Note: the PDK is modified. The flow below ran on IHP SG13G2 with a modified .lib file, in which the cells' delays, pin capacitances and power were randomly rescaled. The results are therefore not those of the original IHP SG13G2. The other PDK files (.lef, .gds, wire RC) are unchanged.

File: src/rtl/lcd_pkg.sv
// Shared constants, types and address helpers for the HD44780-style bus responder.
package lcd_pkg;

  localparam logic [7:0] LCD_SPACE = 8'h20;

  // Instruction opcodes and the masks that isolate their highest set bit.
  localparam logic [7:0] OP_CLEAR   = 8'h01;
  localparam logic [7:0] OP_HOME    = 8'h02;
  localparam logic [7:0] OP_ENTRY   = 8'h04;
  localparam logic [7:0] OP_DISP    = 8'h08;
  localparam logic [7:0] OP_SHIFT   = 8'h10;
  localparam logic [7:0] OP_FUNC    = 8'h20;
  localparam logic [7:0] OP_CGRAM   = 8'h40;
  localparam logic [7:0] OP_DDRAM   = 8'h80;
  localparam logic [7:0] MASK_CLEAR = 8'hFF;
  localparam logic [7:0] MASK_HOME  = 8'hFE;
  localparam logic [7:0] MASK_ENTRY = 8'hFC;
  localparam logic [7:0] MASK_DISP  = 8'hF8;
  localparam logic [7:0] MASK_SHIFT = 8'hF0;
  localparam logic [7:0] MASK_FUNC  = 8'hE0;
  localparam logic [7:0] MASK_CGRAM = 8'hC0;
  localparam logic [7:0] MASK_DDRAM = 8'h80;

  localparam logic [6:0] LINE0_BASE = 7'h00;
  localparam logic [6:0] LINE1_BASE = 7'h40;
  localparam logic [6:0] LINE0_END  = 7'h27;
  localparam logic [6:0] LINE1_END  = 7'h67;

  typedef enum logic [1:0] {ST_IDLE, ST_CLEAR, ST_BUSY} state_t;

  typedef struct packed {
    logic d;
    logic c;
    logic b;
  } disp_flags_t;

  typedef struct packed {
    logic dl;
    logic n;
    logic f;
  } func_flags_t;

  // Step the DDRAM address across the two-line map; addresses past a line end jump to the next line.
  function automatic logic [6:0] ac_next(input logic [6:0] cur, input logic inc);
    if (inc) begin
      if (cur < LINE1_BASE) return (cur >= LINE0_END) ? LINE1_BASE : cur + 7'd1;
      return (cur >= LINE1_END) ? LINE0_BASE : cur + 7'd1;
    end
    if (cur == LINE0_BASE) return LINE1_END;
    if (cur == LINE1_BASE) return LINE0_END;
    return cur - 7'd1;
  endfunction

  // Only the first 16 columns of each line are backed by the buffer.
  function automatic logic ddram_visible(input logic [6:0] cur);
    return (cur[6:4] == 3'b000) || (cur[6:4] == 3'b100);
  endfunction

  function automatic logic [4:0] ddram_index(input logic [6:0] cur);
    return {cur[6], cur[3:0]};
  endfunction

endpackage

File: src/rtl/lcd_bus_sync.sv
// Synchronizes the asynchronous LCD bus and flags each falling edge of E,
// presenting RS/RW/data as sampled while E was still high.
module lcd_bus_sync #(
  parameter int STAGES = 2
) (
  input  logic       clk,
  input  logic       rst,
  input  logic       lcd_rs,
  input  logic       lcd_rw,
  input  logic       lcd_e,
  input  logic [7:0] lcd_data,
  output logic       fall,
  output logic       cap_rs,
  output logic       cap_rw,
  output logic [7:0] cap_data
);

  // Bus word layout: {rs, rw, e, data[7:0]}.
  logic [10:0] sync_q [STAGES];
  logic [10:0] last_q;

  // NOTE: sequential state uses non-blocking assignments so every flop samples pre-edge values.
  always_ff @(posedge clk) begin
    if (rst) begin
      for (int i = 0; i < STAGES; i++) sync_q[i] <= '0;
      last_q <= '0;
    end else begin
      sync_q[0] <= {lcd_rs, lcd_rw, lcd_e, lcd_data};
      for (int i = 1; i < STAGES; i++) sync_q[i] <= sync_q[i-1];
      last_q <= sync_q[STAGES-1];
    end
  end

  assign fall     = last_q[8] & ~sync_q[STAGES-1][8];
  assign cap_rs   = last_q[10];
  assign cap_rw   = last_q[9];
  assign cap_data = last_q[7:0];

endmodule

File: src/rtl/lcd_bus_responder.sv
// Display end of the 8-bit LCD bus: decodes transfers, tracks the address counter,
// flags and busy time, and holds a 2x16 character buffer with a registered readback.
module lcd_bus_responder
  import lcd_pkg::*;
#(
  parameter int SYNC_STAGES = 2,
  parameter int BUSY_SHORT  = 4,
  parameter int BUSY_LONG   = 160
) (
  input  logic       clk,
  input  logic       rst,
  input  logic       lcd_rs,
  input  logic       lcd_rw,
  input  logic       lcd_e,
  input  logic [7:0] lcd_data,
  input  logic [4:0] rd_idx,
  output logic [7:0] rd_char,
  output logic [6:0] ac,
  output logic       busy,
  output logic [2:0] disp_flags,
  output logic [2:0] func_flags,
  output logic       cmd_strobe,
  output logic [8:0] cmd_byte,
  output logic [7:0] violation_cnt
);

  localparam logic [15:0] SHORT_LD = 16'(BUSY_SHORT);
  localparam logic [15:0] LONG_LD  = 16'(BUSY_LONG);
  localparam logic [15:0] TAIL_LD  = (BUSY_LONG > 32) ? 16'(BUSY_LONG - 32) : 16'd0;

  logic        fall, cap_rs, cap_rw;
  logic [7:0]  cap_data;
  logic        wr_edge, accept;

  state_t      state;
  logic [4:0]  clr_idx;
  logic [15:0] busy_cnt;
  logic        id_q, cgram_q;
  logic        entry_s_unused;  // S is kept for completeness; display shift is not modelled
  disp_flags_t disp_q;
  func_flags_t func_q;

  logic [7:0]  char_buf [32];
  logic        buf_we;
  logic [4:0]  buf_waddr;
  logic [7:0]  buf_wdata;

  lcd_bus_sync #(.STAGES(SYNC_STAGES)) u_sync (
    .clk      (clk),
    .rst      (rst),
    .lcd_rs   (lcd_rs),
    .lcd_rw   (lcd_rw),
    .lcd_e    (lcd_e),
    .lcd_data (lcd_data),
    .fall     (fall),
    .cap_rs   (cap_rs),
    .cap_rw   (cap_rw),
    .cap_data (cap_data)
  );

  assign wr_edge    = fall & ~cap_rw;
  assign accept     = wr_edge & (state == ST_IDLE);
  assign busy       = (state != ST_IDLE);
  assign disp_flags = disp_q;
  assign func_flags = func_q;

  always_ff @(posedge clk) begin
    if (rst) begin
      state          <= ST_CLEAR;
      clr_idx        <= '0;
      busy_cnt       <= '0;
      ac             <= LINE0_BASE;
      id_q           <= 1'b1;
      entry_s_unused <= 1'b0;
      cgram_q        <= 1'b0;
      disp_q         <= '0;
      func_q         <= '0;
      cmd_strobe     <= 1'b0;
      cmd_byte       <= '0;
      violation_cnt  <= '0;
    end else begin
      cmd_strobe <= accept;
      if (accept) cmd_byte <= {cap_rs, cap_data};
      if (wr_edge && busy && violation_cnt != 8'hFF) violation_cnt <= violation_cnt + 8'd1;

      unique case (state)
        ST_CLEAR: begin
          clr_idx <= clr_idx + 5'd1;
          if (clr_idx == 5'd31) begin
            busy_cnt <= TAIL_LD;
            state    <= (TAIL_LD == 16'd0) ? ST_IDLE : ST_BUSY;
          end
        end
        ST_BUSY: begin
          busy_cnt <= busy_cnt - 16'd1;
          if (busy_cnt <= 16'd1) state <= ST_IDLE;
        end
        default: if (accept) begin
          state    <= ST_BUSY;
          busy_cnt <= SHORT_LD;
          if (cap_rs) begin
            ac <= ac_next(ac, id_q);
          end else if ((cap_data & MASK_DDRAM) == OP_DDRAM) begin
            ac      <= cap_data[6:0];
            cgram_q <= 1'b0;
          end else if ((cap_data & MASK_CGRAM) == OP_CGRAM) begin
            cgram_q <= 1'b1;
          end else if ((cap_data & MASK_FUNC) == OP_FUNC) begin
            func_q <= cap_data[4:2];
          end else if ((cap_data & MASK_SHIFT) == OP_SHIFT) begin
            if (!cap_data[3]) ac <= ac_next(ac, cap_data[2]);
          end else if ((cap_data & MASK_DISP) == OP_DISP) begin
            disp_q <= cap_data[2:0];
          end else if ((cap_data & MASK_ENTRY) == OP_ENTRY) begin
            id_q           <= cap_data[1];
            entry_s_unused <= cap_data[0];
          end else if ((cap_data & MASK_HOME) == OP_HOME) begin
            ac       <= LINE0_BASE;
            busy_cnt <= LONG_LD;
          end else if ((cap_data & MASK_CLEAR) == OP_CLEAR) begin
            ac      <= LINE0_BASE;
            id_q    <= 1'b1;
            cgram_q <= 1'b0;
            clr_idx <= '0;
            state   <= ST_CLEAR;
          end
        end
      endcase
    end
  end

  // NOTE: every always_comb output gets a default first, so no path can infer a latch.
  always_comb begin
    buf_we    = 1'b0;
    buf_waddr = clr_idx;
    buf_wdata = LCD_SPACE;
    if (state == ST_CLEAR) begin
      buf_we = 1'b1;
    end else if (accept && cap_rs && !cgram_q && ddram_visible(ac)) begin
      buf_we    = 1'b1;
      buf_waddr = ddram_index(ac);
      buf_wdata = cap_data;
    end
  end

  // NOTE: the character buffer has no reset; the clear sweep started by reset initializes it.
  always_ff @(posedge clk) begin
    if (buf_we) char_buf[buf_waddr] <= buf_wdata;
  end

  always_ff @(posedge clk) begin
    if (rst) rd_char <= '0;
    else     rd_char <= char_buf[rd_idx];
  end

endmodule

File: config.mk
export PLATFORM = ihp-sg13g2
export DESIGN_NAME = lcd_bus_responder
export DESIGN_NICKNAME = d
export VERILOG_FILES = /design/src/rtl/lcd_pkg.sv /design/src/rtl/lcd_bus_sync.sv /design/src/rtl/lcd_bus_responder.sv
export SDC_FILE = /design/constraint.sdc
export NUM_CORES = 1
export LEC_CHECK = 0
export ABC_CLOCK_PERIOD_IN_PS = 1600
export BUFFER_PORTS_ARGS = -buffer_cell sg13g2_buf_2
export CORE_MARGIN = 17
export CORE_UTILIZATION = 40
export DETAILED_ROUTE_END_ITERATION = 8
export HOLD_SLACK_MARGIN = 0.02
export LIB_FILES = /design/modified/sg13g2_stdcell_typ_1p20V_25C.lib
export PLACE_DENSITY = 0.68
export SETUP_SLACK_MARGIN = 0.5
export SYNTH_ARGS = -nofsm -noshare
export SYNTH_HDL_FRONTEND = slang
export SYNTH_SLANG_ARGS = --single-unit
export TNS_END_PERCENT = 5
File: constraint.sdc
create_clock -name clk -period 1.6 [get_ports clk]
set_input_delay 0.08 -clock clk [delete_from_list [all_inputs] [get_ports clk]]
set_output_delay 0.08 -clock clk [all_outputs]
set_load 0.005 [all_outputs]
File: ihp-sg13g2_excerpts/config.mk
# Excerpt of ihp-sg13g2/config.mk
# The design's config.mk overrides what is set with ?=.
export DONT_USE_CELLS += \
sg13g2_lgcp_1 \
sg13g2_sighold \
sg13g2_slgcp_1 \
sg13g2_dfrbp_2
export MIN_ROUTING_LAYER    ?= Metal2
export MAX_ROUTING_LAYER    ?= Metal5
File: ihp-sg13g2_excerpts/tech.lef
# Excerpt of ihp-sg13g2/lef/sg13g2_tech.lef
LAYER Metal2
  TYPE ROUTING ;
  DIRECTION VERTICAL ;
  PITCH 0.48 ;
  WIDTH 0.20 ;
END Metal2
LAYER Metal3
  TYPE ROUTING ;
  DIRECTION HORIZONTAL ;
  PITCH 0.42 ;
  WIDTH 0.20 ;
END Metal3
LAYER Metal4
  TYPE ROUTING ;
  DIRECTION VERTICAL ;
  PITCH 0.48 ;
  WIDTH 0.20 ;
END Metal4
LAYER Metal5
  TYPE ROUTING ;
  DIRECTION HORIZONTAL ;
  PITCH 0.42 ;
  WIDTH 0.20 ;
END Metal5
# Excerpt of ihp-sg13g2/lef/sg13g2_stdcell.lef
SITE CoreSite
  CLASS CORE ;
  SIZE 0.48 BY 3.78 ;
END CoreSite
File: ihp-sg13g2_excerpts/setRC.tcl
# Excerpt of ihp-sg13g2/setRC.tcl
# Resistance in kohm and capacitance in pF, per um of wire. Final timing uses extracted values instead.
set_layer_rc -layer Metal2 -resistance 2.53519E-03 -capacitance 1.69121E-04
set_layer_rc -layer Metal3 -resistance 1.54329E-03 -capacitance 1.82832E-04
set_layer_rc -layer Metal4 -resistance 6.31424E-04 -capacitance 1.66454E-04
set_layer_rc -layer Metal5 -resistance 6.84051E-04 -capacitance 8.57431E-05
set_wire_rc -signal -resistance 2.07259E-03 -capacitance 1.73072E-04
set_wire_rc -clock -resistance 2.48603E-03 -capacitance 1.44812E-04
File: ihp-sg13g2_excerpts/modified/cells.lib
/* modified .lib: these are not the original PDK's values */
/* Excerpt of the modified library that the flow read. It holds, for a selection of cell families,
   the type with the most instances after synthesis (run 1). It also covers part of the worst setup
   path after layout (run 1). Some of that path's arcs have their delay table, with only the index
   points near the path's slews and loads. Where several tables fit an arc's edges, the slowest sets
   its delay; tables that set no delay on this path are left out. The other tables are samples, cut
   to their first index points. Other cells, attributes and tables are omitted. */
/* /design/modified/sg13g2_stdcell_typ_1p20V_25C.lib (modified) */
library (sg13g2_stdcell_typ_1p20V_25C) {
  delay_model : table_lookup;
  capacitive_load_unit (1,pf);
  leakage_power_unit : "1pW";
  time_unit : "1ns";
  voltage_unit : "1V";
  input_threshold_pct_fall : 50;
  input_threshold_pct_rise : 50;
  nom_voltage : 1.2;
  output_threshold_pct_fall : 50;
  output_threshold_pct_rise : 50;
  slew_lower_threshold_pct_fall : 20;
  slew_lower_threshold_pct_rise : 20;
  slew_upper_threshold_pct_fall : 80;
  slew_upper_threshold_pct_rise : 80;
  power_lut_template (POWER_7x7ds1) {
    variable_1 : input_transition_time;
    variable_2 : total_output_net_capacitance;
  }
  lu_table_template (TIMING_DELAY_7x7ds1) {
    variable_1 : input_net_transition;
    variable_2 : total_output_net_capacitance;
  }
  power_lut_template (passive_POWER_7x1ds1) {
    variable_1 : input_transition_time;
  }
  cell (sg13g2_a21oi_1) {
    area : 9.072;
    cell_leakage_power : 76.6996;
    pin (Y) {
      direction : "output";
      function : "!((A1*A2)+B1)";
    }
    pin (A1) {
      direction : "input";
      capacitance : 0.0022303;
      rise_capacitance : 0.00220958;
      fall_capacitance : 0.00225102;
    }
    pin (A2) {
      direction : "input";
      capacitance : 0.00225662;
      rise_capacitance : 0.00229091;
      fall_capacitance : 0.00222234;
    }
    pin (B1) {
      direction : "input";
      capacitance : 0.00212993;
      rise_capacitance : 0.00218211;
      fall_capacitance : 0.00207776;
    }
  }
  cell (sg13g2_a22oi_1) {
    area : 10.8486;
    pin (Y) {
      direction : "output";
      function : "!((A1*A2)+(B1*B2))";
      timing () {
        related_pin : "A1";
        timing_sense : negative_unate;
        timing_type : combinational;
        when : "(A2 * B1)";
        cell_fall (TIMING_DELAY_7x7ds1) {
          index_1 ("0.0966, 0.174, 0.3294");
          index_2 ("0.001, 0.0234, 0.039");
          values ( \
            "0.0897817, 0.214417, 0.290641", \
            "0.113831, 0.25856, 0.338622", \
            "0.147694, 0.329004, 0.421981" \
          );
        }
      }
    }
    pin (A1) {
      direction : "input";
      capacitance : 0.00229667;
      rise_capacitance : 0.00227962;
      fall_capacitance : 0.00231372;
    }
    pin (A2) {
      direction : "input";
      capacitance : 0.00229081;
      rise_capacitance : 0.00232882;
      fall_capacitance : 0.0022528;
    }
    pin (B1) {
      direction : "input";
      capacitance : 0.00224802;
      rise_capacitance : 0.00234954;
      fall_capacitance : 0.00214652;
    }
    pin (B2) {
      direction : "input";
      capacitance : 0.00223139;
      rise_capacitance : 0.0022783;
      fall_capacitance : 0.00218448;
    }
  }
  cell (sg13g2_and2_1) {
    area : 9.072;
    cell_leakage_power : 90.8226;
    pin (X) {
      direction : "output";
      function : "(A*B)";
      timing () {
        related_pin : "A";
        timing_sense : positive_unate;
        timing_type : combinational;
        cell_rise (TIMING_DELAY_7x7ds1) {
          index_1 ("0.0186, 0.0966");
          index_2 ("0.001, 0.0234, 0.039");
          values ( \
            "0.0729272, 0.14859, 0.196664", \
            "0.108336, 0.18507, 0.233059" \
          );
        }
      }
    }
    pin (A) {
      direction : "input";
      capacitance : 0.00251713;
      rise_capacitance : 0.00251893;
      fall_capacitance : 0.00251533;
    }
    pin (B) {
      direction : "input";
      capacitance : 0.00251076;
      rise_capacitance : 0.0025636;
      fall_capacitance : 0.00245791;
    }
  }
  cell (sg13g2_buf_1) {
    area : 7.2576;
    cell_leakage_power : 55.1585;
    pin (X) {
      direction : "output";
      function : "A";
      timing () {
        related_pin : "A";
        timing_sense : positive_unate;
        timing_type : combinational;
        cell_fall (TIMING_DELAY_7x7ds1) {
          index_1 ("0.0186, 0.0966, 0.174");
          index_2 ("0.001, 0.0234");
          values ( \
            "0.0490094, 0.100339", \
            "0.0794976, 0.132186", \
            "0.0980415, 0.152022" \
          );
        }
      }
      internal_power () {
        related_pin : "A";
        rise_power (POWER_7x7ds1) {
          index_1 ("0.0186, 0.0966");
          index_2 ("0.001, 0.0234");
          values ( \
            "0.00765732, 0.00820672", \
            "0.00729369, 0.00774401" \
          );
        }
      }
    }
    pin (A) {
      direction : "input";
      capacitance : 0.00181071;
      rise_capacitance : 0.00183418;
      fall_capacitance : 0.00178724;
    }
  }
  cell (sg13g2_dfrbpq_1) {
    area : 48.9888;
    cell_leakage_power : 377.782;
    pin (Q) {
      direction : "output";
      function : "IQ";
      timing () {
        related_pin : "CLK";
        timing_sense : non_unate;
        timing_type : rising_edge;
        cell_fall (TIMING_DELAY_7x7ds1) {
          index_1 ("0.0186, 0.0966, 0.174");
          index_2 ("0.001, 0.0234");
          values ( \
            "0.188228, 0.255124", \
            "0.234111, 0.301161", \
            "0.264956, 0.331971" \
          );
        }
      }
    }
    pin (CLK) {
      direction : "input";
      capacitance : 0.00204956;
      rise_capacitance : 0.00219732;
      fall_capacitance : 0.00187718;
      internal_power () {
        rise_power (passive_POWER_7x1ds1) {
          index_1 ("0.0186, 0.0966, 0.174");
          values ( \
            "0.0114887, 0.0110869, 0.0111144" \
          );
        }
      }
    }
    pin (D) {
      direction : "input";
      capacitance : 0.00105052;
      rise_capacitance : 0.00104305;
      fall_capacitance : 0.00105799;
    }
    pin (RESET_B) {
      direction : "input";
      capacitance : 0.00376413;
      rise_capacitance : 0.00377148;
      fall_capacitance : 0.003758;
    }
    ff (IQ,IQN) {
      clear : "RESET_B'";
      clocked_on : "CLK";
      next_state : "D";
    }
  }
  cell (sg13g2_inv_1) {
    area : 5.4432;
    cell_leakage_power : 44.7323;
    pin (Y) {
      direction : "output";
      function : "!(A)";
      timing () {
        related_pin : "A";
        timing_sense : negative_unate;
        timing_type : combinational;
        cell_rise (TIMING_DELAY_7x7ds1) {
          index_1 ("0.0186, 0.0966, 0.174");
          index_2 ("0.001, 0.0234");
          values ( \
            "0.0166574, 0.0687665", \
            "0.0322651, 0.103177", \
            "0.040062, 0.130434" \
          );
        }
      }
    }
    pin (A) {
      direction : "input";
      capacitance : 0.00200722;
      rise_capacitance : 0.00204344;
      fall_capacitance : 0.001971;
    }
  }
  cell (sg13g2_mux2_1) {
    area : 18.144;
    cell_leakage_power : 187.218;
    pin (X) {
      direction : "output";
      function : "(!S*A0)+(S*A1)";
      timing () {
        related_pin : "S";
        timing_sense : negative_unate;
        timing_type : combinational;
        when : "(A0 * !A1)";
        cell_rise (TIMING_DELAY_7x7ds1) {
          index_1 ("0.0186, 0.0966");
          index_2 ("0.001, 0.0234");
          values ( \
            "0.142141, 0.227309", \
            "0.183101, 0.268397" \
          );
        }
      }
      internal_power () {
        related_pin : "S";
        rise_power (POWER_7x7ds1) {
          index_1 ("0.0186, 0.0966, 0.174");
          index_2 ("0.001, 0.0234, 0.039");
          values ( \
            "0.0153397, 0.015983, 0.0160294", \
            "0.0151854, 0.015796, 0.0158947", \
            "0.0151326, 0.0156236, 0.0157277" \
          );
        }
      }
    }
    pin (A0) {
      direction : "input";
      capacitance : 0.00278055;
      rise_capacitance : 0.00282301;
      fall_capacitance : 0.00273808;
    }
    pin (A1) {
      direction : "input";
      capacitance : 0.00288461;
      rise_capacitance : 0.0029269;
      fall_capacitance : 0.00284232;
    }
    pin (S) {
      direction : "input";
      capacitance : 0.00505031;
      rise_capacitance : 0.00509659;
      fall_capacitance : 0.00500403;
    }
  }
  cell (sg13g2_nand2_1) {
    area : 7.2576;
    cell_leakage_power : 42.2477;
    pin (Y) {
      direction : "output";
      function : "!(A*B)";
    }
    pin (A) {
      direction : "input";
      capacitance : 0.00204901;
      rise_capacitance : 0.00207862;
      fall_capacitance : 0.0020194;
    }
    pin (B) {
      direction : "input";
      capacitance : 0.00211447;
      rise_capacitance : 0.00219818;
      fall_capacitance : 0.00203074;
    }
  }
  cell (sg13g2_nand3b_1) {
    area : 12.7008;
    pin (Y) {
      direction : "output";
      function : "!(!A_N*B*C)";
      timing () {
        related_pin : "B";
        timing_sense : negative_unate;
        timing_type : combinational;
        cell_fall (TIMING_DELAY_7x7ds1) {
          index_1 ("0.0186, 0.0966");
          index_2 ("0.001, 0.0234");
          values ( \
            "0.0798487, 0.273236", \
            "0.11506, 0.320833" \
          );
        }
      }
    }
    pin (A_N) {
      direction : "input";
      capacitance : 0.00157802;
      rise_capacitance : 0.00159929;
      fall_capacitance : 0.00155674;
    }
    pin (B) {
      direction : "input";
      capacitance : 0.00211089;
      rise_capacitance : 0.00218594;
      fall_capacitance : 0.00203584;
    }
    pin (C) {
      direction : "input";
      capacitance : 0.00212279;
      rise_capacitance : 0.00220892;
      fall_capacitance : 0.00203666;
    }
  }
  cell (sg13g2_nor2_1) {
    area : 7.2576;
    cell_leakage_power : 78.7773;
    pin (Y) {
      direction : "output";
      function : "!(A+B)";
    }
    pin (A) {
      direction : "input";
      capacitance : 0.00209807;
      rise_capacitance : 0.0020784;
      fall_capacitance : 0.00211773;
    }
    pin (B) {
      direction : "input";
      capacitance : 0.00201415;
      rise_capacitance : 0.00206501;
      fall_capacitance : 0.00196328;
    }
  }
  cell (sg13g2_nor3_2) {
    area : 16.3296;
    pin (Y) {
      direction : "output";
      function : "!(A+B+C)";
      timing () {
        related_pin : "C";
        timing_sense : negative_unate;
        timing_type : combinational;
        cell_rise (TIMING_DELAY_7x7ds1) {
          index_1 ("0.0186, 0.0966, 0.174");
          index_2 ("0.001, 0.0468");
          values ( \
            "0.0578724, 0.316907", \
            "0.0869093, 0.353549", \
            "0.104739, 0.39181" \
          );
        }
      }
    }
    pin (A) {
      direction : "input";
      capacitance : 0.00397419;
      rise_capacitance : 0.0039288;
      fall_capacitance : 0.00401957;
    }
    pin (B) {
      direction : "input";
      capacitance : 0.00396874;
      rise_capacitance : 0.0039676;
      fall_capacitance : 0.00396987;
    }
    pin (C) {
      direction : "input";
      capacitance : 0.00384458;
      rise_capacitance : 0.00396277;
      fall_capacitance : 0.00372637;
    }
  }
  cell (sg13g2_o21ai_1) {
    area : 9.072;
    cell_leakage_power : 74.7176;
    pin (Y) {
      direction : "output";
      function : "!((A1+A2)*B1)";
      timing () {
        related_pin : "A1";
        timing_sense : negative_unate;
        timing_type : combinational;
        cell_rise (TIMING_DELAY_7x7ds1) {
          index_1 ("0.0186, 0.0966");
          index_2 ("0.001, 0.0234");
          values ( \
            "0.0681783, 0.2281", \
            "0.0972553, 0.261153" \
          );
        }
      }
    }
    pin (A1) {
      direction : "input";
      capacitance : 0.00229265;
      rise_capacitance : 0.00235564;
      fall_capacitance : 0.00222967;
    }
    pin (A2) {
      direction : "input";
      capacitance : 0.00227161;
      rise_capacitance : 0.00239873;
      fall_capacitance : 0.00214449;
    }
    pin (B1) {
      direction : "input";
      capacitance : 0.00218255;
      rise_capacitance : 0.00224374;
      fall_capacitance : 0.00212136;
    }
  }
  cell (sg13g2_or2_1) {
    area : 9.072;
    cell_leakage_power : 74.6817;
    pin (X) {
      direction : "output";
      function : "(A+B)";
      timing () {
        related_pin : "A";
        timing_sense : positive_unate;
        timing_type : combinational;
        cell_rise (TIMING_DELAY_7x7ds1) {
          index_1 ("0.0186, 0.0966, 0.174");
          index_2 ("0.001, 0.0234");
          values ( \
            "0.054112, 0.117447", \
            "0.0897892, 0.153627", \
            "0.112797, 0.177469" \
          );
        }
      }
    }
    pin (A) {
      direction : "input";
      capacitance : 0.00234531;
      rise_capacitance : 0.00233634;
      fall_capacitance : 0.00235428;
    }
    pin (B) {
      direction : "input";
      capacitance : 0.00218226;
      rise_capacitance : 0.00223151;
      fall_capacitance : 0.00213301;
    }
  }
  cell (sg13g2_tiehi) {
    area : 7.2576;
    cell_leakage_power : 34.259;
    pin (L_HI) {
      direction : "output";
      function : "1";
    }
  }
  cell (sg13g2_xor2_1) {
    area : 14.5152;
    cell_leakage_power : 131.22;
    pin (X) {
      direction : "output";
      function : "(A^B)";
      timing () {
        related_pin : "A";
        timing_sense : non_unate;
        timing_type : combinational;
        cell_rise (TIMING_DELAY_7x7ds1) {
          index_1 ("0.0186, 0.0966");
          index_2 ("0.001, 0.0234, 0.039");
          values ( \
            "0.062837, 0.204014, 0.300705", \
            "0.0934534, 0.239431, 0.336437" \
          );
        }
      }
    }
    pin (A) {
      direction : "input";
      capacitance : 0.00465367;
      rise_capacitance : 0.00470906;
      fall_capacitance : 0.00459827;
    }
    pin (B) {
      direction : "input";
      capacitance : 0.00415984;
      rise_capacitance : 0.00422558;
      fall_capacitance : 0.0040941;
    }
  }
}
Results with the modified .lib:
# Word level (Yosys, flattened, before mapping)
# Memory sizes are Yosys's and may differ from the RTL's. A register that Yosys moved wholly into a read port is not among the register bits.
# Index checks and enable logic that the tools add are counted.
# totals
n_memories	2
reg_bits	67
ram_bits	278
inputBits	18
word_cells	253
output_inout_bits	40
# classes
magnitude_cmp	4
n_eq_ne	34
mux	151
n_reduce_logical	26
n_addsub	5
n_bitwise	15
# memory_table
memory	words	width	rd	rd_ports_with_merged_regs	wr	line_no	text
char_buf	32	8	1	1	1	lcd_bus_responder.sv:43	logic [7:0] char_buf [32];
u_sync.sync_q	2	11	2	0	2	lcd_bus_sync.sv:19	logic [10:0] sync_q [STAGES];
# ops
cell	count
$mux 7	27
$mux 1	83
$mux 8	10
$mux 5	12
$mux 16	2
$pmux 16 s2	1
$mux 2	12
$mux 11	2
$le 16x1->1 const B	1
$reduce_and 8->1	2
$sub 16x1->16 const B	1
$ne 3x2->1 const B	5
$ne 2x1->1 const B	6
$ne 4x2->1 const B	3
$reduce_and 11->1	1
$ne 2x2->1 const B	5
$not 1->1	10
$pmux 5 s2	1
$reduce_and 10->1	1
$reduce_and 9->1	1
$add 8x1->8 const B	1
$eq 8x1->1 const B	1
$ne 8x8->1 const B	1
$reduce_bool 2->1	4
other kinds (32)	42

# Depth between registers and ports, before layout
# Gate-level depths: netlist (run 1).
# depth
word_depth	40
depth_mapped	11
depth_no_buf	7

# Modules after synthesis
# Synthesis (run 1) repeated with hierarchy kept, for this count alone.
# unflattened
cells_unflattened	1367
hier_area_um2	31186.7
# modules_own_cells
mod	area_per_inst_um2	n_inst	seq_area_each_um2	cells_per_inst
lcd_bus_responder	28906.0	1	15676.4	1287
lcd_bus_sync	2280.7	1	1616.6	80

# Worst setup path before layout (run 1)
# Ideal clock, no wire load.
# synth_path
path_type	flip-flop to flip-flop
start	register ac[4]
end	memory char_buf[1][0]
period_less_slack_ns	1.527
n_path_buf	5
arrival_ns	1.375
setup_time_ns	0.152
path_slack_ns	0.073
path_stages_with_launch	12
required_time_ns	1.448
path_cell_list	dfrbpq_1 buf_2 nor2_2 nand3b_1 buf_4 or2_1 buf_4 buf_4 mux2_1 nand2_1 buf_4 mux2_1
# synth_between
elab_chain_len	7
word_cells_on_any_way	12
cone_classes	1 x eq/ne; 8 x mux; 3 x reduce/logical
# synth_rtl
element	line_no	text
start: declaration	lcd_bus_responder.sv:18	output logic [6:0] ac,
start signal: assignment	lcd_bus_responder.sv:102	ac <= ac_next(ac, id_q);
start signal: assignment	lcd_bus_responder.sv:104	ac <= cap_data[6:0];
start signal: assignment	lcd_bus_responder.sv:111	if (!cap_data[3]) ac <= ac_next(ac, cap_data[2]);
$eq 3x3->1 or $logic_not 3->1 (tied branches)	lcd_pkg.sv:56	return (cur[6:4] == 3'b000) || (cur[6:4] == 3'b100);
$logic_or 1x1->1 (*)	lcd_pkg.sv:56	
$logic_and 1x1->1 (*)	lcd_bus_responder.sv:139	end else if (accept && cap_rs && !cgram_q && ddram_visible(ac)) begin
$mux 1	lcd_bus_responder.sv:139	
$mux 1	lcd_bus_responder.sv:137	if (state == ST_CLEAR) begin
$mux 1	lcd_bus_responder.sv:148	if (buf_we) char_buf[buf_waddr] <= buf_wdata;
$mux 1 (not written as such)	lcd_bus_responder.sv:148	
end: declaration	lcd_bus_responder.sv:43	
# Every way passes the cells marked *; elsewhere a longest branch is shown, timed or not.

# Worst setup path in the final report (run 1)
# layout_path
start	register ac[4]
end	memory char_buf[24][7]
# The elaborated chain is that of the path after synthesis.

# The excerpt's cells in the synthesized netlist (run 1)
# synth_cell_usage
cell_type	count	area_um2
dfrbpq_1	353	17293.0
mux2_1	269	4880.7
buf_1	90	653.2
nand2_1	82	595.1
nor2_1	60	435.5
a21oi_1	54	489.9
o21ai_1	40	362.9
inv_1	25	136.1
a22oi_1	17	184.4
and2_1	16	145.2
or2_1	11	99.8
xor2_1	8	116.1
nand3b_1	6	76.2
nor3_2	2	32.7
tiehi	1	7.3
types not in the excerpt (19)	305	5372.4
total	1339	30880.4

# Cell delays on the worst setup path of the routed design (run 1)
# Extracted parasitics: loads include the wires, and delays are computed at the effective capacitance, not at the whole load.
# layout_launch
path_type	flip-flop to flip-flop
launch_clock_arrival_ns	0.2333
# layout_arcs
cell_type	arc	edges	wire_delay_in_ns	in_slew_ns	load_cap_pF	arc_delay_ns
dfrbpq_1	CLK->Q	rise->fall	0.0000	0.0216	0.0097	0.2160
nor2_2	B->Y	fall->rise	0.0001	0.0469	0.0078	0.0759
nand3b_1	B->Y	rise->fall	0.0001	0.0661	0.0086	0.1694
buf_2	A->X	fall->fall	0.0001	0.1380	0.0172	0.1233
nor3_2	C->Y	fall->rise	0.0002	0.0387	0.0182	0.1632
a22oi_1	A1->Y	rise->fall	0.0004	0.1853	0.0037	0.1341
buf_2	A->X	fall->fall	0.0000	0.0913	0.0134	0.1039
buf_1	A->X	fall->fall	0.0002	0.0321	0.0088	0.0723
buf_1	A->X	fall->fall	0.0001	0.0339	0.0037	0.0612
a21o_1	B1->X	fall->fall	0.0000	0.0205	0.0099	0.1375
buf_4	A->X	fall->fall	0.0001	0.0561	0.0377	0.0981
mux2_1	S->X	fall->rise	0.0007	0.0400	0.0026	0.1596
# layout_capture
arrival_ns	1.7498
required_time_ns	1.6910
path_slack_ns	-0.0588

Results with the modified .lib:
==> summary.txt, run 1 <==
Global routing
  – GR Util All Layers: 7.50%
  – Largest net degree at the start of global routing: 9
  – Remaining Overflow, GRT: 0
  – Vias in the first global route: 12100
  – Number of antenna violations at the first check in global routing: 0
  – First-pass GRT wire length: 85.9 mm

Clocking
  – Clk slew on worst S/H paths: 0.02 ns
  – CTS sink cnt: 353
  – Clock latency on the worst-skew pair: 0.24 ns
  – Root Driver: buf_16
  – CTS tree: done
  – Num CTS Buffers: 54
  – Clk buf depth: 3
  – H-tree Lvls: 3

Logic synthesis
  – Seq cells post-synth: 353
  – Synthesized cell area: 0.0309 mm²
  – Cell count after synthesis: 1339
  – Distinct cells, synth: 34
  – Avg Cell Area, Syn: 23.1 µm²
  – Seq/Total Area, Yosys: 56.0%
  – Syn. warnings: 1

Cells and area
  – Nets: 1950
  – Fraction of layout cells with a size suffix above 1: 19.5%
  – Fill count: 4090
  – Antenna diode count: 0
  – Core Util, Final: 50.6%
  – Commonest non-fill, non-tap cell in the layout: tiehi
  – Area of the multi-input gates: 0.0125 mm²
  – Synth-to-layout area growth: 25.5%
  – FF+latch area: 0.0174 mm²
  – Most frequent cells in the layout: tiehi, dfrbpq_1, mux2_1

Floorplanning
  – Tap cells: 0
  – Placeable core region: 0.0766 mm²
  – Die width: 312 µm
  – Die Height: 312 µm
  – IO Count: 58
  – Initial Utilization: 40.3%
  – DIE AREA: 0.0973 mm²
  – Row count: 73

Place
  – Port bufs: 57
  – Gpl congestion: 0.492
  – Post-DP HPWL: 42.9 mm
  – Place WS: -0.130 ns

Critical path
  – Largest fanout on the critical path: 4
  – Crit path cell chain: nor2_2 > nand3b_1 > buf_2 > nor3_2 > a22oi_1 > buf_2 > buf_1 > buf_1 > a21o_1 > buf_4 > mux2_1
  – Startpoint Class: register
  – WP data required: 1.69 ns
  – CP peak stage delay: 0.22 ns
  – Arr. time, crit path: 1.75 ns
  – WS Path Type: reg2reg
  – CP max-delay cell: dfrbpq_1
  – Setup crit end kind: register

Timing
  – Least-Margin Pin Slew: 0.354 ns
  – Setup ws final: -0.0588 ns
  – Max Fclk: 0.603 GHz
  – RSZ-0062 raised after global routing: true
  – Skew final: 0.00793 ns
  – Final setup violation count: 112
  – Slew HR: 85.9%
  – Final Cycle Share: 104%
  – Count of pins over their slew limit: 0
  – Max-fanout violation count: 0
  – Final Critical Period: 1.66 ns
  – Final Hold Viols: 0

Power and ir drop
  – Combinational Power Share: 4.3%
  – IR drop worst, VDD: 14300 µV
  – Seq pwr share: 55.1%
  – Leakage power: 1590 nW
  – Sw frac: 11.2%
  – Pint: 0.0203 W
  – PwrDens: 591 mW/mm²
  – Clock power frac: 40.6%
  – Net Switching: 0.00257 W

Hold path
  – Hold WC Path Type: in2reg

Outcome
  – Failing checks: negative setup slack
  – Status: complete, but fails checks

Detailed routing
  – Final wirelength: 56.9 mm
  – WL per Instance: 29.4 µm
  – Residual DRC: 0
  – Avg Vias per Cell: 5.81
  – Antenna-violating nets left: 0
  – Detailed Route Iter0 Violations: 523
  – Total number of vias: 11200
  – Drt first pass iters: 5

Job
  – Max Cap Viol: 0
-- cell usage after synthesis, drive strengths merged --
cell    number  share of area (%)
dfrbpq     353                 56
mux2       269                 16
buf        148                4.3
nand2       82                1.9
mux4        79                9.7
nor2        62                1.5
a21oi       54                1.6
nor2b       51                1.5
o21ai       40                1.2
nand2b      28               0.82
inv         26               0.46
nand3       21               0.62
nor3        21               0.66
a22oi       17               0.60
and2        16               0.47
a21o        14               0.58
nor4        12               0.46
or2         11               0.32
a221oi       8               0.38
xor2         8               0.38
nand3b       6               0.25
nand4        4               0.14
and3         3               0.12
or3          2              0.082
and4         1              0.047
or4          1              0.047
tiehi        1              0.024
xnor2        1              0.047
-- cells by family (layout without fill, tap and decap cells) --
group / count (synthesis) / in the layout / synth area share (%)
flip-flops: 353 / 353 / 56.0
multiplexers: 348 / 348 / 25.6
AND/OR/NAND/NOR: 321 / 321 / 8.95
buffers and inverters: 174 / 418 / 4.74
AO/OA/AOI/OAI: 133 / 133 / 4.31
XOR/XNOR: 9 / 9 / 0.423
other: 1 / 353 / 0.0235
-- final cells by class --
class / count / share of cell area, %
sequential: 353 / 44.8
clock buffer: 59 / 6.81
multi-input combinational: 811 / 32.1
tie: 353 / 6.61
timing repair buffer: 333 / 9.27
inverter: 26 / 0.375
-- what timing repair did --
item                                    4_1_cts  5_1_grt
gates cloned                                  0        0
pin swaps                                    56       56
setup buffers                                 7       11
endpoints found under the hold margin        11        0
resized for setup                           144      113
endpoints found under the setup margin      319      320
hold buffers                                 11        0
-- path summary, 6_finish.rpt --
kind	start	end	slack, ns	depth (start not counted)
setup / recovery	ac[4]	char_buf[24][7]	-0.06	11
setup reg to reg	ac[4]	char_buf[24][7]	-0.06	11
hold reg to reg	u_sync.sync_q[0][18]	u_sync.last_q[7]	0.31	1
hold / removal	rst	ac[6]	0.19	3
-- power by group through the flow --
| stage | clock (W) | combinational (W) | sequential [W] |
|---|---|---|---|
| 2_1_floorplan | 0 | 0.000773 | 0.0127 |
| 4_1_cts | 0.00934 | 0.000954 | 0.0126 |
| 5_1_grt | 0.00966 | 0.00105 | 0.0126 |
| 3_3_place_gp | 0 | 0.000899 | 0.0127 |
| 3_5_place_dp | 0 | 0.000903 | 0.0127 |
| 6_report | 0.00928 | 0.000990 | 0.0126 |
-- through the flow --
stage	area, µm²	TNS [ns]	instances	total power (W)	hold WS (ns)
2_1_floorplan	33600	0	1691	0.0134	0.192
3_3_place_gp	34600	-4.63	1847	0.0136	0.252
3_5_place_dp	34600	-6.72	1847	0.0136	0.253
4_1_cts	38200	-1.80	1924	0.0229	0.180
5_1_grt	38700	-15.68	1935	0.0233	0.203
6_report	38700	-1.85	1935	0.0229	0.187
-- per-layer routing --
layer	up-vias	global-route usage (%)	routed length (µm)
Metal2	5081	18.0	29900
Metal1	5921	-	-
Metal4	2	0.0871	1460
Metal3	234	12.5	25500
Metal5	-	0	25
-- critical path, delay by kind of cell (launching register included) --
kind | cells | cell delay (ns)
AND/OR/NAND/NOR | 3 | 0.41
AO/OA/AOI/OAI | 2 | 0.27
multiplexers | 1 | 0.16
flip-flops | 1 | 0.22
buffers and inverters | 5 | 0.45
-- state kept, by name (all words and copies together) (netlist names), 2 cells and up --
name,cells
ac,7
busy_cnt,16
char_buf,256
clr_idx,5
cmd_byte,9
disp_flags,3
func_flags,3
rd_char,8
state,2
u_sync.last_q,11
u_sync.sync_q,22
violation_cnt,8
No activity file was read; power rests on OpenSTA's default activity.
==> run 2: changes to the inputs <==
--- a/config.mk
+++ b/config.mk
@@ -16,5 +16,6 @@
 export SETUP_SLACK_MARGIN = 0.5
 export SYNTH_ARGS = -nofsm -noshare
 export SYNTH_HDL_FRONTEND = slang
+export SYNTH_HIERARCHICAL = 1
 export SYNTH_SLANG_ARGS = --single-unit
 export TNS_END_PERCENT = 5
Results with the modified .lib:
==> run 2 against run 1 <==
The flow still finishes with violations (negative setup slack). Synthesized area is 0.99% higher. Via count is 1.6% higher. Clock power hardly changed. Power is 0.14% lower. Largest cell class unchanged. Largest power group unchanged.
==> summary.txt, run 2 <==
Floorplanning
  – Tap cells: 0
  – Initial Utilization: 40.5%
  – Placeable core region: 0.0770 mm²
  – Die Height: 313 µm
  – IO Count: 58
  – Row count: 73
  – Die width: 313 µm
  – DIE AREA: 0.0981 mm²

Hold path
  – Hold WC Path Type: in2reg

Cells and area
  – Largest regs: char_buf x256, u_sync/sync_q x22, busy_cnt x16
  – Largest register FFs: 256
  – Antenna diode count: 0
  – Nets: 1967
  – Largest reg by FF count: char_buf
  – Synth-to-layout area growth: 25.0%
  – Most frequent cells in the layout: tiehi, dfrbpq_1, mux2_1
  – Fin area: 0.0390 mm²
  – Non-filler cells, final: 1952
  – Commonest non-fill, non-tap cell in the layout: tiehi
  – Fraction of layout cells with a size suffix above 1: 21.2%
  – Core Util, Final: 50.7%

Global routing
  – Metal4 usage in global routing: 0.204%
  – Metal3 Track Usage GR: 12.5%
  – Remaining Overflow, GRT: 0
  – Vias in the first global route: 12300
  – Largest net degree at the start of global routing: 9
  – First-pass GRT wire length: 87.7 mm
  – GRT busiest layer: Metal2
  – Number of antenna violations at the first check in global routing: 0
  – Metal2 Usage GRT: 18.1%
  – GR Util All Layers: 7.58%

Place
  – Port bufs: 57
  – Cells after DPL: 1866
  – Post-DP HPWL: 42.3 mm
  – Dpl cell area: 0.0347 mm²
  – Place WS: -0.127 ns
  – Gpl congestion: 0.463

Critical path
  – CP peak stage delay: 0.24 ns
  – WS Path Type: reg2reg
  – R2R setup slack: -0.04 ns
  – Arr. time, crit path: 1.73 ns
  – CP max-delay cell: dfrbpq_2
  – CP delay by family, top: simple AND/OR/NAND/NOR gates
  – Buffers plus inverters on the worst setup path: 2
  – Crit path cell chain: buf_8 > nand3b_1 > nor3_2 > a21oi_2 > nand2b_2 > o21ai_1 > buf_4 > mux2_1
  – Setup crit end kind: register
  – Largest fanout on the critical path: 5
  – WP data required: 1.68 ns
  – Startpoint Class: register

Logic synthesis
  – Seq/Total Area, Yosys: 55.5%
  – Cell count after synthesis: 1367
  – Multiplexer share of the synthesized area: 24.0%
  – Yosys top cell area share: 55.5%
  – Compound-Gate Fraction of Synth Area: 4.72%
  – Distinct cells, synth: 39
  – Synthesized cell area: 0.0312 mm²
  – Synth Flop Type: dfrbpq_1
  – Syn. warnings: 4
  – Avg Cell Area, Syn: 22.8 µm²
  – Simple-gate portion of the synthesized area: 10.0%
  – Largest family of logic cells by synthesized area: multiplexers
  – Cell taking the most area after synthesis: dfrbpq_1
  – Post-synthesis xor/xnor area fraction: 0.465%
  – Top cells by area, synth: dfrbpq_1, mux2_1, mux4_1
  – Count leader, synth: dfrbpq_1
  – Synth top cells by count: dfrbpq_1, mux2_1, nor2_1
  – Seq cells post-synth: 353

Timing
  – Max Fclk: 0.608 GHz
  – Count of pins over their slew limit: 0
  – Least-Margin Pin Slew: 0.268 ns
  – Setup ws final: -0.0444 ns
  – Final Critical Period: 1.64 ns
  – Final Cycle Share: 103%
  – RSZ-0062 raised after global routing: true
  – Skew final: 0.00644 ns
  – Final Hold Viols: 0
  – Slew HR: 89.3%
  – Max-fanout violation count: 0
  – Final setup violation count: 34

Detailed routing
  – Final wirelength: 56.9 mm
  – Total number of vias: 11400
  – WL per Instance: 29.2 µm
  – Avg Vias per Cell: 5.85
  – Drt first pass iters: 4
  – Residual DRC: 0
  – Antenna-violating nets left: 0
  – Detailed Route Iter0 Violations: 644

Clocking
  – Clk buf depth: 3
  – Root Driver: buf_16
  – Num CTS Buffers: 54
  – Clk slew on worst S/H paths: 0.02 ns
  – CTS tree: done
  – Clock latency on the worst-skew pair: 0.24 ns
  – CTS sink cnt: 353
  – H-tree Lvls: 3

Power and ir drop
  – IR drop worst, VDD: 8550 µV
  – PwrDens: 586 mW/mm²
  – Leakage power: 1600 nW
  – Pwr Total: 0.0228 W

Outcome
  – Failing checks: negative setup slack
  – Status: complete, but fails checks

Job
  – Max Cap Viol: 0
run 2: changes by cell type in the layout (fill, tap and decap cells not counted), sizes merged, moves of 13 or more:
cell   before  now
o21ai      40   61
nand2      82   59
nor3       21   34
mux4       79   65
nor2       62   85
run 2: worst paths after layout:
path                              from               end  depth (start not counted)
setup reg to reg              state[0]   char_buf[21][2]                          8
setup / recovery              state[0]   char_buf[21][2]                          8
hold / removal                     rst        rd_char[7]                          3
hold reg to reg   u_sync/sync_q[0][18]  u_sync/last_q[7]                          1
run 2: power breakdown:
| group | switching, W | internal (W) |
|---|---|---|
| Sequential | 0.0000283 | 0.0126 |
| Combinational | 0.000339 | 0.000649 |
| Clock | 0.00220 | 0.00707 |
run 2: cell families (layout without fill, tap and decap cells):
| kind of cell | count (synthesis) | count (layout) |
|---|---|---|
| other | 2 | 353 |
| buffers and inverters | 172 | 406 |
| multiplexers | 341 | 341 |
| AO/OA/AOI/OAI | 148 | 148 |
| XOR/XNOR | 10 | 10 |
| flip-flops | 353 | 353 |
| AND/OR/NAND/NOR | 341 | 341 |
run 2: layer usage:
layer	part of all wire, %	wire (µm)	up-vias
Metal2	52	29900	5197
Metal1	-	-	5989
Metal5	0	0	-
Metal3	45	25500	237
Metal4	2.7	1540	0
run 2: worst register-to-register path: stages (launching register included):
cell	delay [ns]
dfrbpq_2	0.24
buf_8	0.08
nand3b_1	0.16
nor3_2	0.19
a21oi_2	0.06
nand2b_2	0.19
o21ai_1	0.19
buf_4	0.17
mux2_1	0.21
run 2: repair_timing:
action | in CTS | in global routing
setup buffers | 7 | 9
endpoints found under the setup margin | 319 | 320
endpoints found under the hold margin | 11 | 0
resized for setup | 184 | 76
hold buffers | 11 | 0
pin swaps | 80 | 54
run 2: final cells by class:
type | instances | area (µm²)
Clock buffer | 59 | 2640
Fill cell | 4116 | 38000
Inverter | 23 | 129
Multi-Input combinational cell | 840 | 12600
Sequential cell | 353 | 17300
Tie cell | 353 | 2560
Timing Repair Buffer | 324 | 3710
run 2: through the flow:
stage	setup TNS [ns]	hold slack (ns)
6_report	-0.583	0.139
5_1_grt	-11.58	0.105
4_1_cts	-0.163	0.107
3_5_place_dp	-11.48	0.268
3_3_place_gp	-11.48	0.266
2_1_floorplan	0	0.201
==> run 3: changes to the inputs <==
--- a/config.mk
+++ b/config.mk
@@ -5,14 +5,15 @@
 export SDC_FILE = /design/constraint.sdc
 export NUM_CORES = 1
 export LEC_CHECK = 0
-export ABC_CLOCK_PERIOD_IN_PS = 1600
+export ABC_CLOCK_PERIOD_IN_PS = 2100
 export BUFFER_PORTS_ARGS = -buffer_cell sg13g2_buf_2
 export CORE_MARGIN = 17
 export CORE_UTILIZATION = 40
 export DETAILED_ROUTE_END_ITERATION = 8
 export HOLD_SLACK_MARGIN = 0.02
 export LIB_FILES = /design/modified/sg13g2_stdcell_typ_1p20V_25C.lib
-export PLACE_DENSITY = 0.68
+export PLACE_DENSITY = 0.55
+export RECOVER_POWER = 25
 export SETUP_SLACK_MARGIN = 0.5
 export SYNTH_ARGS = -nofsm -noshare
 export SYNTH_HDL_FRONTEND = slang
==> constraint.sdc (replaced) <==
create_clock -name clk -period 2.1 [get_ports clk]
set_input_delay 0.105 -clock clk [delete_from_list [all_inputs] [get_ports clk]]
set_output_delay 0.105 -clock clk [all_outputs]
set_load 0.005 [all_outputs]
Results with the modified .lib:
==> run 3 against run 2 <==
The flow now finishes without violations. Highest routed layer is now Metal5. Via count shrank 4.3%. Clock skew grew 0.0045 ns. Sequential power shrank 24%. Sequential share of layout area grew 1.7 points. Critical path depth grew 2. Power shrank 24%. Largest cell class unchanged. Sequential cell count is the same. Worst setup slack gained 0.44 ns.
==> summary.txt, run 3 (synthesis gave the netlist of run 2 again) <==
Global routing
  – Number of antenna violations at the first check in global routing: 0
  – Vias in the first global route: 12000
  – Largest net degree at the start of global routing: 9
  – GR Util All Layers: 7.78%
  – Remaining Overflow, GRT: 0
  – First-pass GRT wire length: 88.0 mm

Cells and area
  – Fraction of layout cells with a size suffix above 1: 12.0%
  – Largest regs: char_buf x256, u_sync/sync_q x22, busy_cnt x16
  – Synth-to-layout area growth: 20.0%
  – Most frequent cells in the layout: tiehi, dfrbpq_1, mux2_1
  – Antenna diode count: 0
  – Largest reg by FF count: char_buf
  – Fill count: 4269
  – Commonest non-fill, non-tap cell in the layout: tiehi
  – Largest register FFs: 256
  – Fin area: 0.0374 mm²
  – Nets: 1899

Critical path
  – R2R setup slack: 0.39 ns
  – Setup crit end kind: register
  – WS Path Type: reg2reg
  – WP data required: 2.19 ns
  – Arr. time, crit path: 1.80 ns
  – Largest fanout on the critical path: 7
  – Startpoint Class: register

Detailed routing
  – Antenna-violating nets left: 0
  – Avg Vias per Cell: 5.80
  – Residual DRC: 0
  – WL per Instance: 30.9 µm
  – Drt first pass iters: 4
  – Final wirelength: 58.2 mm
  – Detailed Route Iter0 Violations: 442
  – Total number of vias: 10900

Timing
  – Final setup violation count: 0
  – Slew HR: 87.0%
  – RSZ-0062 raised after global routing: true
  – Final Cycle Share: 81.3%
  – WHS: 0.130 ns
  – Max Fclk: 0.586 GHz
  – Final Critical Period: 1.71 ns
  – Final Hold Viols: 0
  – Least-Margin Pin Slew: 0.326 ns
  – Max-fanout violation count: 0
  – Count of pins over their slew limit: 0
  – Skew final: 0.0110 ns
  – TNS Setup: 0 ns

Floorplanning
  – Tap cells: 0
  – Initial Utilization: 40.5%
  – DIE AREA: 0.0981 mm²
  – Row count: 73
  – Die Height: 313 µm
  – Die width: 313 µm
  – Placeable core region: 0.0770 mm²
  – IO Count: 58

Place
  – Gpl congestion: 0.473
  – Dpl cell area: 0.0340 mm²
  – Port bufs: 57
  – Post-DP HPWL: 42.6 mm

Power and ir drop
  – PwrDens: 465 mW/mm²
  – IR drop worst, VDD: 5500 µV
  – Leakage power: 1630 nW

Clocking
  – Root Driver: buf_16
  – Num CTS Buffers: 54
  – H-tree Lvls: 3
  – CTS tree: done
  – CTS sink cnt: 353
  – Clk slew on worst S/H paths: 0.02 ns
  – Clock latency on the worst-skew pair: 0.25 ns
  – Clk buf depth: 3

Job
  – Max Cap Viol: 0

Outcome
  – Status: finished, final reports clean

Hold path
  – Hold WC Path Type: in2reg
## run 3: cell types whose count changed in the layout (fill, tap and decap cells not counted), moves of 22 or more
cell,change
buf_2,-57
buf_1,+39
buf_8,-26
buf_4,-24
dfrbpq_1,+22
dfrbpq_2,-22
## run 3: layout make-up
type | count | area [µm²] | share of cell area [%]
multi-input cells | 840 | 12300 | 32.8
clock buffers | 59 | 2640 | 7.05
flip-flops and latches | 353 | 17300 | 46.2
inverters | 23 | 127 | 0.339
tie cells | 353 | 2560 | 6.84
repair buffers | 256 | 2520 | 6.73
## run 3: critical path, stage by stage (launching register included)
cell and delay, ns:
dfrbpq_1 0.20, nor2b_1 0.13, nand2b_1 0.12, nor4_2 0.23
buf_2 0.13, and2_2 0.13, a22oi_1 0.08, buf_2 0.12
nor2_2 0.12, buf_8 0.11, mux2_1 0.19
## run 3: power breakdown
group	internal, W	switching [W]
clock network	0.00539	0.00172
registers	0.00956	0.0000213
logic	0.000450	0.000252
## run 3: repair_timing
action | CTS | global route
setup endpoints to repair | 281 | 300
resized for setup | 99 | 15
setup buffers | 23 | 7
pin swaps | 11 | 10
endpoints found under the hold margin | 11 | 0
hold buffers | 11 | 0
## run 3: metal layers
layer   up-vias  GRT usage [%]  routed length [µm]
Metal1     5846              -                   -
Metal2     4979           17.8               29700
Metal3      102           13.6               27800
Metal4        2              0                 719
Metal5        -              0                   3
## run 3: final timing paths
kind,from,to,depth (start not counted)
min,rst,busy_cnt[8],2
max reg2reg,u_sync/last_q[8],char_buf[26][1],10
min reg2reg,u_sync/sync_q[0][18],u_sync/last_q[7],1
max,u_sync/last_q[8],char_buf[26][1],10
## run 3: metrics by stage
| step | total power, W | utilization, % | std cells | setup slack [ns] |
|---|---|---|---|---|
| after floorplan | 0.0102 | - | 1718 | 0.569 |
| after global placement | 0.0103 | 44.1 | 1784 | 0.0431 |
| after detailed placement | 0.0103 | 44.1 | 1784 | 0.0352 |
| after CTS | 0.0175 | 48.7 | 1877 | 0.397 |
| after global routing | 0.0178 | 48.6 | 1884 | 0.184 |
| final | 0.0174 | 48.6 | 1884 | 0.393 |
